**config.mk**
```make
export PLATFORM = ihp-sg13g2
export DESIGN_NAME = ps2_tone_scheduler
export DESIGN_NICKNAME = d
export VERILOG_FILES = /design/src/rtl/ps2_tone_scheduler.sv
export SDC_FILE = /design/constraint.sdc
export NUM_CORES = 1
export LEC_CHECK = 0
export BUFFER_PORTS_ARGS = -buffer_cell sg13g2_buf_2
export CAP_MARGIN = 15
export CORE_MARGIN = 22
export CORE_UTILIZATION = 40
export DETAILED_ROUTE_END_ITERATION = 10
export PLACE_DENSITY = 0.58
export RECOVER_POWER = 25
export SLEW_MARGIN = 20
export SYNTH_ARGS = -nofsm -noshare
export SYNTH_HDL_FRONTEND = slang
export SYNTH_SLANG_ARGS = --single-unit
```
**constraint.sdc**
```tcl
create_clock -name clk -period 1.8 [get_ports clk]
set_input_delay 0.09 -clock clk [delete_from_list [all_inputs] [get_ports clk]]
set_output_delay 0.09 -clock clk [all_outputs]
set_load 0.05 [all_outputs]
```
**src/rtl/ps2_tone_scheduler.sv**
```systemverilog
// PS/2 scan-code decoder for eight piano keys with a highest-pitch arbiter
// and a half-period divider that drives the square-wave tone output.
module ps2_tone_scheduler #(
    parameter int unsigned SIM_SHIFT = 0,
    parameter int unsigned DIV_W     = 17
) (
    input  logic       clk,
    input  logic       reset,
    input  logic       byte_valid,
    input  logic [7:0] byte_data,
    output logic [7:0] held,
    output logic       note_active,
    output logic [2:0] note_idx,
    output logic       tone
);

    localparam int unsigned HP_C4 = 95556;
    localparam int unsigned HP_D4 = 85132;
    localparam int unsigned HP_E4 = 75844;
    localparam int unsigned HP_F4 = 71586;
    localparam int unsigned HP_G4 = 63776;
    localparam int unsigned HP_A4 = 56818;
    localparam int unsigned HP_B4 = 50620;
    localparam int unsigned HP_C5 = 47778;

    localparam logic [7:0] CODE_BRK = 8'hF0;
    localparam logic [7:0] CODE_EXT = 8'hE0;

    typedef enum logic [1:0] {
        S_IDLE    = 2'd0,
        S_BRK     = 2'd1,
        S_EXT     = 2'd2,
        S_EXT_BRK = 2'd3
    } state_t;

    state_t           state;
    state_t           state_nxt;
    logic             key_hit;
    logic [2:0]       key_idx;
    logic [7:0]       set_mask;
    logic [7:0]       clr_mask;
    logic             any_held;
    logic [2:0]       sel_idx;
    logic [DIV_W-1:0] cnt;
    logic [DIV_W-1:0] hp;

    function automatic logic [DIV_W-1:0] hp_of(input logic [2:0] idx);
        case (idx)
            3'd0:    return DIV_W'(HP_C4 >> SIM_SHIFT);
            3'd1:    return DIV_W'(HP_D4 >> SIM_SHIFT);
            3'd2:    return DIV_W'(HP_E4 >> SIM_SHIFT);
            3'd3:    return DIV_W'(HP_F4 >> SIM_SHIFT);
            3'd4:    return DIV_W'(HP_G4 >> SIM_SHIFT);
            3'd5:    return DIV_W'(HP_A4 >> SIM_SHIFT);
            3'd6:    return DIV_W'(HP_B4 >> SIM_SHIFT);
            default: return DIV_W'(HP_C5 >> SIM_SHIFT);
        endcase
    endfunction

    // Scan-code to piano key lookup
    always_comb begin
        key_hit = 1'b1;
        key_idx = 3'd0;
        case (byte_data)
            8'h1C:   key_idx = 3'd0;
            8'h1B:   key_idx = 3'd1;
            8'h23:   key_idx = 3'd2;
            8'h2B:   key_idx = 3'd3;
            8'h34:   key_idx = 3'd4;
            8'h33:   key_idx = 3'd5;
            8'h3B:   key_idx = 3'd6;
            8'h42:   key_idx = 3'd7;
            default: key_hit = 1'b0;
        endcase
    end

    always_ff @(posedge clk or negedge reset) begin
        if (!reset) state <= S_IDLE;
        else        state <= state_nxt;
    end

    always_comb begin
        state_nxt = state;
        if (byte_valid) begin
            case (state)
                S_IDLE: begin
                    if (byte_data == CODE_BRK)      state_nxt = S_BRK;
                    else if (byte_data == CODE_EXT) state_nxt = S_EXT;
                end
                S_BRK:     state_nxt = S_IDLE;
                S_EXT:     state_nxt = (byte_data == CODE_BRK) ? S_EXT_BRK : S_IDLE;
                default:   state_nxt = S_IDLE;
            endcase
        end
    end

    // Extended sequences fall through here with empty masks
    always_comb begin
        set_mask = 8'h00;
        clr_mask = 8'h00;
        if (byte_valid && key_hit) begin
            if (state == S_IDLE)     set_mask[key_idx] = 1'b1;
            else if (state == S_BRK) clr_mask[key_idx] = 1'b1;
        end
    end

    always_ff @(posedge clk or negedge reset) begin
        if (!reset) held <= 8'h00;
        else        held <= (held | set_mask) & ~clr_mask;
    end

    // Highest set index wins
    always_comb begin
        any_held = |held;
        sel_idx  = 3'd0;
        for (int i = 0; i < 8; i++) begin
            if (held[i]) sel_idx = 3'(i);
        end
    end

    assign hp = hp_of(note_idx);

    always_ff @(posedge clk or negedge reset) begin
        if (!reset) begin
            note_active <= 1'b0;
            note_idx    <= 3'd0;
            cnt         <= '0;
            tone        <= 1'b0;
        end else begin
            note_active <= any_held;
            note_idx    <= sel_idx;
            if (!any_held) begin
                cnt  <= '0;
                tone <= 1'b0;
            end else if (!note_active || (sel_idx != note_idx)) begin
                // Restart the period; level is kept across a note change
                cnt  <= '0;
                tone <= note_active ? tone : 1'b0;
            end else if (cnt == hp - DIV_W'(1)) begin
                cnt  <= '0;
                tone <= ~tone;
            end else begin
                cnt  <= cnt + DIV_W'(1);
            end
        end
    end

endmodule
```
Yosys cells after proc, flatten, opt, wreduce, memory -nomap -nowiden --
Cells that the tools add are included.
Word-level totals: bits in registers 32, bits in latches 0, bits in writable memories 0, bits in read-only memories 0, output and inout bits 13, logic and storage cells 75, memories kept 0
Cells by class: $add $sub $neg 2, multiply operators 0, divide/modulo/power cells 0, $lt $le $gt $ge 2, equality and inequality tests 23, shifts and indexed selects 0, mux-type cells 28, bitwise gates (word level) 4, reductions and logical operators 10
Operators by type and width (number):
- 17-bit one-hot mux with 7 select lines | 1
- 17-bit 2-to-1 mux | 3
- 8-bit by 6-bit equality test with 1-bit output (second input constant) | 5
- 8-bit 2-to-1 mux | 5
- 3-bit one-hot mux with 7 select lines | 1
- 3-bit 2-to-1 mux | 6
- 17-bit by 1-bit adder with 17-bit output (second input constant) | 1
- 17-bit equality test | 1
- 17-bit by 1-bit subtractor with 17-bit output (second input constant) | 1
- 8-bit by 5-bit equality test with 1-bit output (second input constant) | 2
- 8-bit equality test (second input constant) | 2
- 8-bit OR reduction | 2
- 3-bit equality test (second input constant) | 3
- 8-bit AND | 1
- 8-bit by 7-bit equality test with 1-bit output (second input constant) | 1
- 8-bit NOT | 1
- 8-bit bitwise OR | 1
- 1-bit 2-to-1 mux | 7
- 3-bit by 2-bit equality test with 1-bit output (second input constant) | 2
- 2-bit 2-to-1 mux | 3
- 3-bit inequality test (second input constant) | 2
- 3-bit by 4-bit < comparator with 1-bit output (second input constant) | 1
- 2-bit one-hot mux with 2 select lines | 1
- 2-bit AND reduction | 2
- other kinds (13) | 14

Depth between registers and ports, before layout --
Gate-level depths: netlist (run 1).
word-level depth 11, gate-level depth with buffers 10

Least setup slack after synthesis (run 1) --
OpenSTA, ideal clock, no wires.
path type register -> register, start reg note_idx[0], end reg cnt[12], library setup time 0.119 ns, arrival time 1.278 ns, data required time 1.681 ns, path slack 0.404 ns, cell stages (with the launch flop) 10, path buffers 2, period minus slack after synthesis 1.396 ns, cells stage by stage dfrbpq_1 -> buf_2 -> nand2_1 -> xor2_1 -> nand3b_1 -> nor4_1 -> nand3_1 -> nand2_2 -> buf_8 -> nor2_1
Between the ends: cells in the longest elaborated chain, start to end 7, elaborated cells on any way between the ends 15, those cells by class add/sub (1); eq/ne (8); mux (4); reduce/logical (2)
RTL lines:
- start: declaration | RTL line 13 | output logic [2:0] note_idx,
- start signal: assignment | RTL line 131 | note_idx <= sel_idx;
- 3-bit equality test, or another cell as far along | RTL line 48 | case (idx)
- 17-bit one-hot mux with 7 select lines | RTL line 48
- 17-bit by 1-bit subtractor with 17-bit output | RTL line 139 | end else if (cnt == hp - DIV_W'(1)) begin
- 17-bit equality test | RTL line 139
- 17-bit 2-to-1 mux | RTL line 139
- 17-bit 2-to-1 mux (*) | RTL line 135 | end else if (!note_active || (sel_idx != note_idx)) begin
- 17-bit 2-to-1 mux (*) | RTL line 132 | if (!any_held) begin
- end signal: assignment | RTL line 143 | cnt <= cnt + DIV_W'(1);
- end: declaration | RTL line 44 | logic [DIV_W-1:0] cnt;
Mark *: on every way between the ends. The rest lies on a longest branch, timed or not. A chain may end at the register's enable or synchronous reset.

Final worst setup path (run 1) --
start reg note_idx[2], end reg cnt[13]
Same word-level chain as after synthesis.

==> impl_results.md, run 1 <==
* Hold_buf cts at 0
* Bufs on Longest Clock Path at 2
* Area of the die at 19300 um2
* TritonCTS clock tree: done
* Tightest Hold Check Type: input port to register
* Pre-antenna DRT Iters at 4
* Final Hold Vio Count at 0
* Critical Path RT at 1.90 ns
* Synthesized flop and latch total at 32
* Starting density of the core at 42.1%
* Vias/cell at 6.30
* Post-detailed-route count of antenna-violating nets at 0
* Antenna violations before repair at 0
* Final setup viols at 0
* Max cap viols at 0
* Root buffer cell: buf_4
* Mapped Nets at 252
* Reg2Reg Launch Point: note_idx[2]
* Slew @ Worst Pin at 0.248 ns
* Die H at 139 um
* Outcome: finished clean
* DP HPWL at 5120 um
* Worst IR Drop VDD at 0.00789 V
* TAP cells at 0
* # fillers at 538
* Commonest non-fill, non-tap cell in the layout: nor2_1
* Initial DRC Count at 99
* CTS H-tree depth at 3
* Share of layout cells above drive strength 1 at 12.4%
* Post-route Metal2 wirelength at 3420 um
* Reg clk slew, reported paths at 0.04 ns
* Post-Synthesis Cells at 241
* IO Port Bufs at 23
* CP startpoint kind: register
* Relative slew slack at 90.1%
* Layout Skew at 0.00366 ns
* Kind of critical path: register to register
* Tot GR Track Use at 5.06%
* # IOs at 24
* Seq/Total Area, Yosys at 43.4%
* Most frequent cells in the layout: nor2_1 (39), dfrbpq_1 (32), buf_2 (23)
* Gp weighted congestion at 0.506
* DIE WIDTH at 139 um
* Yosys cell types at 28
* Hold EP: state[0]
* Unrepaired setup endpoints after global routing: no
* Final #Nets at 295
* Mapped Area at 3610 um2
* Final hold slack at 0.0300 ns
* Endpoint class of the critical path: register
* Reg2reg path depth at 9
* Worst reg-to-reg setup slack at 0.29 ns
* Detailed-route DRC error count at 0
* Metal4 Wirelength at 202 um
* P_leak at 299 nW
* Power per cell area at 443 nW/um2
* Latest clock arrival within the worst-skew pair at 0.22 ns
* Tcrit/Tclk final at 83.7%
* Slew Limit Fails at 0
* Via Count at 1777
* Setup Total Neg Slack at 0 ns
* Syn Area/Cell at 15.0 um2
* Routed WL per cell at 23.5 um
* Metal3 WL at 3020 um
* Diode count at 0
* Area Overhead vs Synth at 10.1%
* Vias in the first global route at 1855
* Num Clock Sinks at 32
* Resized Gates After CTS at 0
* Max-fanout violation count at 0
* Placement row count at 24
* Crit path time final at 1.51 ns
* CORE AREA at 8580 um2
* Worst hold start: byte_valid
* CTS Buf Count at 9
* First-pass GRT wire length at 10900 um
* Critical Path AT at 1.61 ns
* Hold path cells at 2
* Ys flop type: dfrbpq_1
* Worst R2R End: cnt[13]
* Post-CTS setup buffer count at 0
* Synth warn at 1
* Fmax at 664 MHz
* Aggregate routed wire length at 6640 um
* Pin count of the biggest net entering global routing at 9
* Crit-path max FO at 8
* GRT Residual Overflow at 0
==> metal layers <==
metal	track usage [%]	share of wire [%]
Metal3	8.01	45
Metal5	0	0
Metal2	12.8	51
Metal4	0	3.0
==> critical path: stages (launching register included) <==
cell and delay [ns]:
dfrbpq_1 0.23, buf_1 0.17, nand2b_1 0.15, a21oi_1 0.11
nor3_1 0.05, nor4_1 0.23, nand3_1 0.14, nand2_2 0.05
buf_1 0.17, nor2_1 0.08
==> through the flow <==
step	cells	cell area, um2	setup slack, ns	utilization, %	total power (W)
2_1_floorplan	241	3610	0.404	-	0.00133
3_3_place_gp	273	3850	0.322	44.9	0.00143
3_5_place_dp	273	3850	0.308	44.9	0.00143
4_1_cts	282	3980	0.285	46.4	0.00178
5_1_grt	282	3980	0.119	46.4	0.00185
6_report	282	3980	0.293	46.4	0.00176
==> layout make-up <==
cell class / instances / area (um2) / share of cell area (%)
Timing Repair Buffer: 40 / 332 / 8.35
Inverter: 11 / 59.9 / 1.51
Multi-Input combinational cell: 190 / 1890 / 47.4
Sequential cell: 32 / 1570 / 39.4
Clock buffer: 9 / 131 / 3.28
==> synth_stat cells (all sizes together) (3+ instances only) <==
library cell / instances / area share, %
nor3: 8 / 2.0
nand4: 10 / 3.0
and4: 4 / 1.6
and2: 4 / 1.0
inv: 11 / 1.7
buf: 8 / 2.7
nand2: 20 / 4.1
dfrbpq: 32 / 43
nand2b: 9 / 2.3
nor2: 41 / 8.4
nor2b: 8 / 2.0
xor2: 12 / 4.8
or2: 4 / 1.0
a221oi: 6 / 2.4
nor4: 6 / 1.8
a21oi: 10 / 2.5
nand3: 11 / 2.8
o21ai: 12 / 3.0
xnor2: 12 / 4.8
a22oi: 3 / 0.90
nand3b: 7 / 2.5
==> registers in the layout, summed over array words and instances (netlist names) <==
register and cells:
cnt 17, tone 1, held 8, state 2, note_idx 3, note_active 1
==> logic make-up after synthesis <==
group / count (synthesis) / synth area share (%)
simple gates: 134 / 33.3
buf+inv: 19 / 4.37
compound gates: 31 / 8.84
flops: 32 / 43.4
mux: 1 / 0.502
xor+xnor: 24 / 9.64
==> power breakdown <==
| part | internal (W) | switching [W] |
|---|---|---|
| sequential | 0.00102 | 0.0000337 |
| clock | 0.000182 | 0.000163 |
| combinational | 0.000137 | 0.000229 |
==> worst max path at each step <==
stage | startpoint | slack (ns) | endpoint
global route | note_idx[2] | 0.12 | cnt[1]
global placement | note_idx[1] | 0.32 | cnt[4]
finish | note_idx[2] | 0.29 | cnt[13]
floorplan | note_idx[0] | 0.40 | cnt[12]
CTS | note_idx[2] | 0.29 | cnt[4]
detailed placement | note_idx[2] | 0.31 | cnt[1]
Power figures use the tool's default switching activity.
==> run 2: changes to the inputs <==
==> constraint.sdc (replaced) <==
create_clock -name clk -period 1.4 [get_ports clk]
set_input_delay 0.07 -clock clk [delete_from_list [all_inputs] [get_ports clk]]
set_output_delay 0.07 -clock clk [all_outputs]
set_load 0.05 [all_outputs]
==> run 2 against run 1 <==
Clock power is 27% higher. Largest power group unchanged. Sequential power increased by 29%. Total power is 35% higher. Critical endpoint is now tone. Final area grew 6.9%. Sequential share of layout area shrank 2.3 points.
==> impl_results.md, run 2 (synthesis gave the netlist of run 1 again) <==
* Outcome: finished clean
* Critical Path RT at 1.50 ns
* Setup WS post-layout at 0.0388 ns
* Final #Nets at 315
* Most frequent cells in the layout: nor2_1 (39), buf_1 (30), dfrbpq_1 (27)
* Kind of critical path: register to register
* Tcrit/Tclk final at 97.2%
* Area Overhead vs Synth at 17.7%
* P_leak at 282 nW
* CP startpoint kind: register
* Diode count at 0
* Initial DRC Count at 79
* Num Clock Sinks at 32
* Final Util at 49.6%
* Share of layout cells above drive strength 1 at 17.2%
* GRT Residual Overflow at 0
* Commonest non-fill, non-tap cell in the layout: nor2_1
* Fmax at 735 MHz
* Antenna violations before repair at 0
* Max reg flops at 17
* TritonCTS clock tree: done
* Max-fanout violation count at 0
* Dpl cells at 280
* Detailed-route DRC error count at 0
* CTS H-tree depth at 3
* Routed WL per cell at 22.4 um
* Post-detailed-route count of antenna-violating nets at 0
* Relative slew slack at 89.9%
* Placement row count at 24
* Aggregate routed wire length at 6760 um
* DP HPWL at 5060 um
* Layout Skew at 0.00501 ns
* Reg clk slew, reported paths at 0.04 ns
* Unrepaired setup endpoints after global routing: yes
* Largest regs: cnt (17), held (8), note_idx (3)
* First-pass GRT wire length at 10900 um
* TAP cells at 0
* Power consumption at 0.00237 W
* Bufs on Longest Clock Path at 2
* # IOs at 24
* Endpoint class of the critical path: register
* DIE WIDTH at 139 um
* Finished Layout Cells at 302
* Pre-CTS WS at -0.0151 ns
* Root buffer cell: buf_4
* Final setup viols at 0
* Vias in the first global route at 1822
* CTS Buf Count at 9
* Die H at 139 um
* Final Hold Vio Count at 0
* Via Count at 1815
* Crit path time final at 1.36 ns
* Gp weighted congestion at 0.506
* Largest Register: cnt
* Tot GR Track Use at 5.05%
* Vias/cell at 6.01
* Starting density of the core at 42.1%
* Tightest Hold Check Type: input port to register
* Latest clock arrival within the worst-skew pair at 0.23 ns
* Critical Path AT at 1.46 ns
* Worst IR Drop VDD at 0.00749 V
* Pre-antenna DRT Iters at 4
* Slew Limit Fails at 0
* Area of the die at 19300 um2
* Slew @ Worst Pin at 0.253 ns
* Max cap viols at 0
* IO Port Bufs at 23
* Setup Total Neg Slack at 0 ns
* Crit-path max FO at 7
* Power per cell area at 558 nW/um2
* Pin count of the biggest net entering global routing at 9
* CORE AREA at 8580 um2
## run 2: changes by cell type in the layout (fill, tap and decap cells not counted), moves of 2 or more
cell      previous run  this run
dfrbpq_1            32        27
nor4_1               6         4
dfrbpq_2             0         5
nor2b_2              0         2
nor4_2               0         2
buf_8                0         4
nor2b_1              8         6
buf_1               17        30
## run 2: path summary, 6_finish.rpt
path                         startpoint       end  slack (ns)  cells after the start
max                             cnt[12]      tone        0.04                      7
max in group asynchronous         reset    cnt[4]        0.79                      3
max reg2reg                     cnt[12]      tone        0.04                      7
min reg2reg                    state[1]  state[1]        0.29                      2
min in group asynchronous         reset   held[1]        0.06                      1
min                        byte_data[4]  state[0]        0.04                      3
## run 2: stage by stage
| step | cell area [um2] | hold WS (ns) |
|---|---|---|
| global route | 4250 | 0.0361 |
| CTS | 4100 | 0.0196 |
| global placement | 3940 | 0.239 |
| floorplan | 3610 | 0.151 |
| finish | 4250 | 0.0434 |
| detailed placement | 3940 | 0.243 |
## run 2: per-layer routing
metal	GRT usage (%)	wire length, um	vias to the layer above
Metal5	0	0	-
Metal4	0.169	231	0
Metal3	7.88	2950	36
Metal2	12.7	3590	799
Metal1	-	-	980
## run 2: final cells by class
cell class                      count  area, um2
Fill cell                         545       4330
Multi-Input combinational cell    190       1930
Sequential cell                    32       1580
Timing Repair Buffer               60        561
Clock buffer                        9        131
Inverter                           11       59.9
## run 2: critical path, stage by stage (launching register included)
cell and delay [ns]:
dfrbpq_1 0.25, inv_1 0.10, nor4_1 0.17, nor3_1 0.09
nor4_2 0.20, nand4_1 0.21, xor2_1 0.14, nor2_1 0.07
## run 2: power by group
part | switching (W) | total (W) | internal (W)
Combinational | 0.000327 | 0.000584 | 0.000257
Sequential | 0.0000384 | 0.00135 | 0.00131
Clock | 0.000205 | 0.000440 | 0.000234
Total | 0.000570 | 0.00237 | 0.00180
## run 2: timing repair
item | in CTS | in global routing
gates resized for setup | 3 | 15
pin swaps | 1 | 8
hold buffers | 1 | 0
setup buffers | 0 | 12
endpoints found under the setup margin | 1 | 16
hold endpoints to repair | 1 | 0
cloned | 0 | 0
==> run 3: changes to the inputs <==
--- a/config.mk
+++ b/config.mk
@@ -11,7 +11,7 @@
 export CORE_UTILIZATION = 40
 export DETAILED_ROUTE_END_ITERATION = 10
 export PLACE_DENSITY = 0.58
-export RECOVER_POWER = 25
+export REMOVE_ABC_BUFFERS = 1
 export SLEW_MARGIN = 20
 export SYNTH_ARGS = -nofsm -noshare
 export SYNTH_HDL_FRONTEND = slang
==> run 3 against run 2 <==
Worst hold slack got worse by 0.024 ns. Clock skew fell by 0.0017 ns. Global-route usage fell by 0.17 points. Final area fell by 1.5%. Clock power fell by 1%. Critical path depth rose by 3. Fmax fell by 1.9%. Flip-flop and latch count did not move. First-iteration DRC count fell by 20%. Critical endpoint is now cnt[12].
==> impl_results.md, run 3 (synthesis gave the netlist of run 1 again) <==
* Tightest Hold Check Type: input port to register
* Initial DRC Count at 63
* Worst IR Drop VDD at 0.00592 V
* TAP cells at 0
* Reg clk slew, reported paths at 0.04 ns
* Layout Skew at 0.00329 ns
* Fmax at 721 MHz
* Via Count at 1839
* Max-fanout violation count at 0
* Power per cell area at 553 nW/um2
* Sequential power share at 58.4%
* Kind of critical path: register to register
* Critical Path RT at 1.50 ns
* Endpoint class of the critical path: register
* Pre-antenna DRT Iters at 4
* Slew @ Worst Pin at 0.262 ns
* Switching pwr at 0.000550 W
* Area of the die at 19300 um2
* DIE WIDTH at 139 um
* CTS H-tree depth at 3
* Outcome: finished clean
* DP HPWL at 5200 um
* Placement row count at 24
* Max cap viols at 0
* # fillers at 520
* Relative slew slack at 89.6%
* Latest clock arrival within the worst-skew pair at 0.22 ns
* Crit-path cells: buf_4, nand2_1, o21ai_1, a22oi_1, a221oi_1, buf_1, nand3_1, nand2_2, buf_1, nor2_1
* Most frequent cells in the layout: nor2_1 (39), buf_1 (30), dfrbpq_1 (29)
* Pin count of the biggest net entering global routing at 9
* Final Hold Vio Count at 0
* Clock Power Share at 18.8%
* Gp weighted congestion at 0.507
* Crit-path max FO at 7
* Commonest non-fill, non-tap cell in the layout: nor2_1
* Tcrit/Tclk final at 99.1%
* Power consumption at 0.00232 W
* Critical Path AT at 1.49 ns
* Aggregate routed wire length at 6620 um
* Area Overhead vs Synth at 16.0%
* Critical path's largest stage delay at 0.22 ns
* Largest regs: cnt (17), held (8), note_idx (3)
* P_leak at 288 nW
* Vias in the first global route at 1827
* Slew Limit Fails at 0
* CP startpoint kind: register
* Pre-CTS WS at -0.0131 ns
* Die H at 139 um
* Setup WS post-layout at 0.0127 ns
* GRT Residual Overflow at 0
* IO Port Bufs at 23
* Final setup viols at 0
* Diode count at 0
* Post-detailed-route count of antenna-violating nets at 0
* First-pass GRT wire length at 10500 um
* CORE AREA at 8580 um2
* Bufs on Longest Clock Path at 2
* Hold_buf cts at 0
* Logic pwr share at 22.9%
* Root buffer cell: buf_4
* Antenna violations before repair at 0
* Num Clock Sinks at 32
* Routed WL per cell at 22.0 um
* Tot GR Track Use at 4.87%
* # IOs at 24
* Crit path time final at 1.39 ns
* Sw frac at 23.7%
* Largest Register: cnt
* Starting density of the core at 42.1%
* Detailed-route DRC error count at 0
* Unrepaired setup endpoints after global routing: yes
* Crit-path slowest cell: dfrbpq_2
* Vias/cell at 6.11
* TritonCTS clock tree: done
* Max reg flops at 17
* Share of layout cells above drive strength 1 at 15.9%
* Worst path most repeated cell: buf_1
* Internal Power at 0.00177 W
* CTS Buf Count at 9
* Final #Nets at 314
==> run 3: path summary, 6_finish.rpt <==
kind                              from           to  slack (ns)  cells past startpoint
setup / recovery           note_idx[2]      cnt[12]        0.01                     10
hold / removal              byte_valid     state[0]        0.02                      2
setup reg to reg           note_idx[2]      cnt[12]        0.01                     10
hold reg to reg               state[1]     state[1]        0.28                      2
max in group asynchronous        reset     state[1]        1.03                      2
min in group asynchronous        reset  note_idx[2]        0.08                      1
==> run 3: cell type report <==
type                       instances  area [um2]  share of cell area [%]
sequential                        32        1570                    37.5
multi-input combinational        190        1900                    45.4
clock buffer                       9         131                    3.12
timing repair buffer              59         521                    12.4
inverter                          11        61.7                    1.47
==> run 3: per-layer routing <==
layer / wire, um / part of all wire (%) / track usage [%] / vias up
Metal1: - / - / - / 982
Metal2: 3400 / 51 / 11.5 / 823
Metal3: 3060 / 46 / 8.38 / 34
Metal4: 162 / 2.4 / 0 / 0
Metal5: 0 / 0 / 0 / -
==> run 3: power groups by stage <==
stage	Combinational, W	Clock, W	Sequential, W
floorplan	0.000217	0	0.00146
global placement	0.000501	0	0.00136
detailed placement	0.000501	0	0.00136
CTS	0.000504	0.000454	0.00135
global route	0.000571	0.000485	0.00136
finish	0.000529	0.000435	0.00135
==> run 3: through the flow <==
stage	utilization (%)	area (um2)	instances	setup TNS (ns)	hold slack, ns
final	48.8	4190	301	0	0.0196
after global routing	48.8	4190	301	-0.807	0.0136
after CTS	48.2	4130	299	0	0.00321
after detailed placement	46.5	3990	289	-0.0131	0.253
after global placement	46.5	3990	289	-0.0126	0.236
after floorplan	-	3510	233	-0.976	0.151
==> run 3: critical path, delay by kind of cell, from the launching register on <==
kind / cells / cell delay, ns
DFF: 1 / 0.22
AOI/OAI and AO/OA: 3 / 0.41
and+or+nand+nor: 4 / 0.29
buffers and inverters: 3 / 0.35
==> run 3: timing repair <==
| item | 4_1_cts | 5_1_grt |
|---|---|---|
| setup buffers | 1 | 2 |
| setup endpoints to repair | 1 | 16 |
| resized for setup | 2 | 9 |
| pin swaps | 2 | 3 |
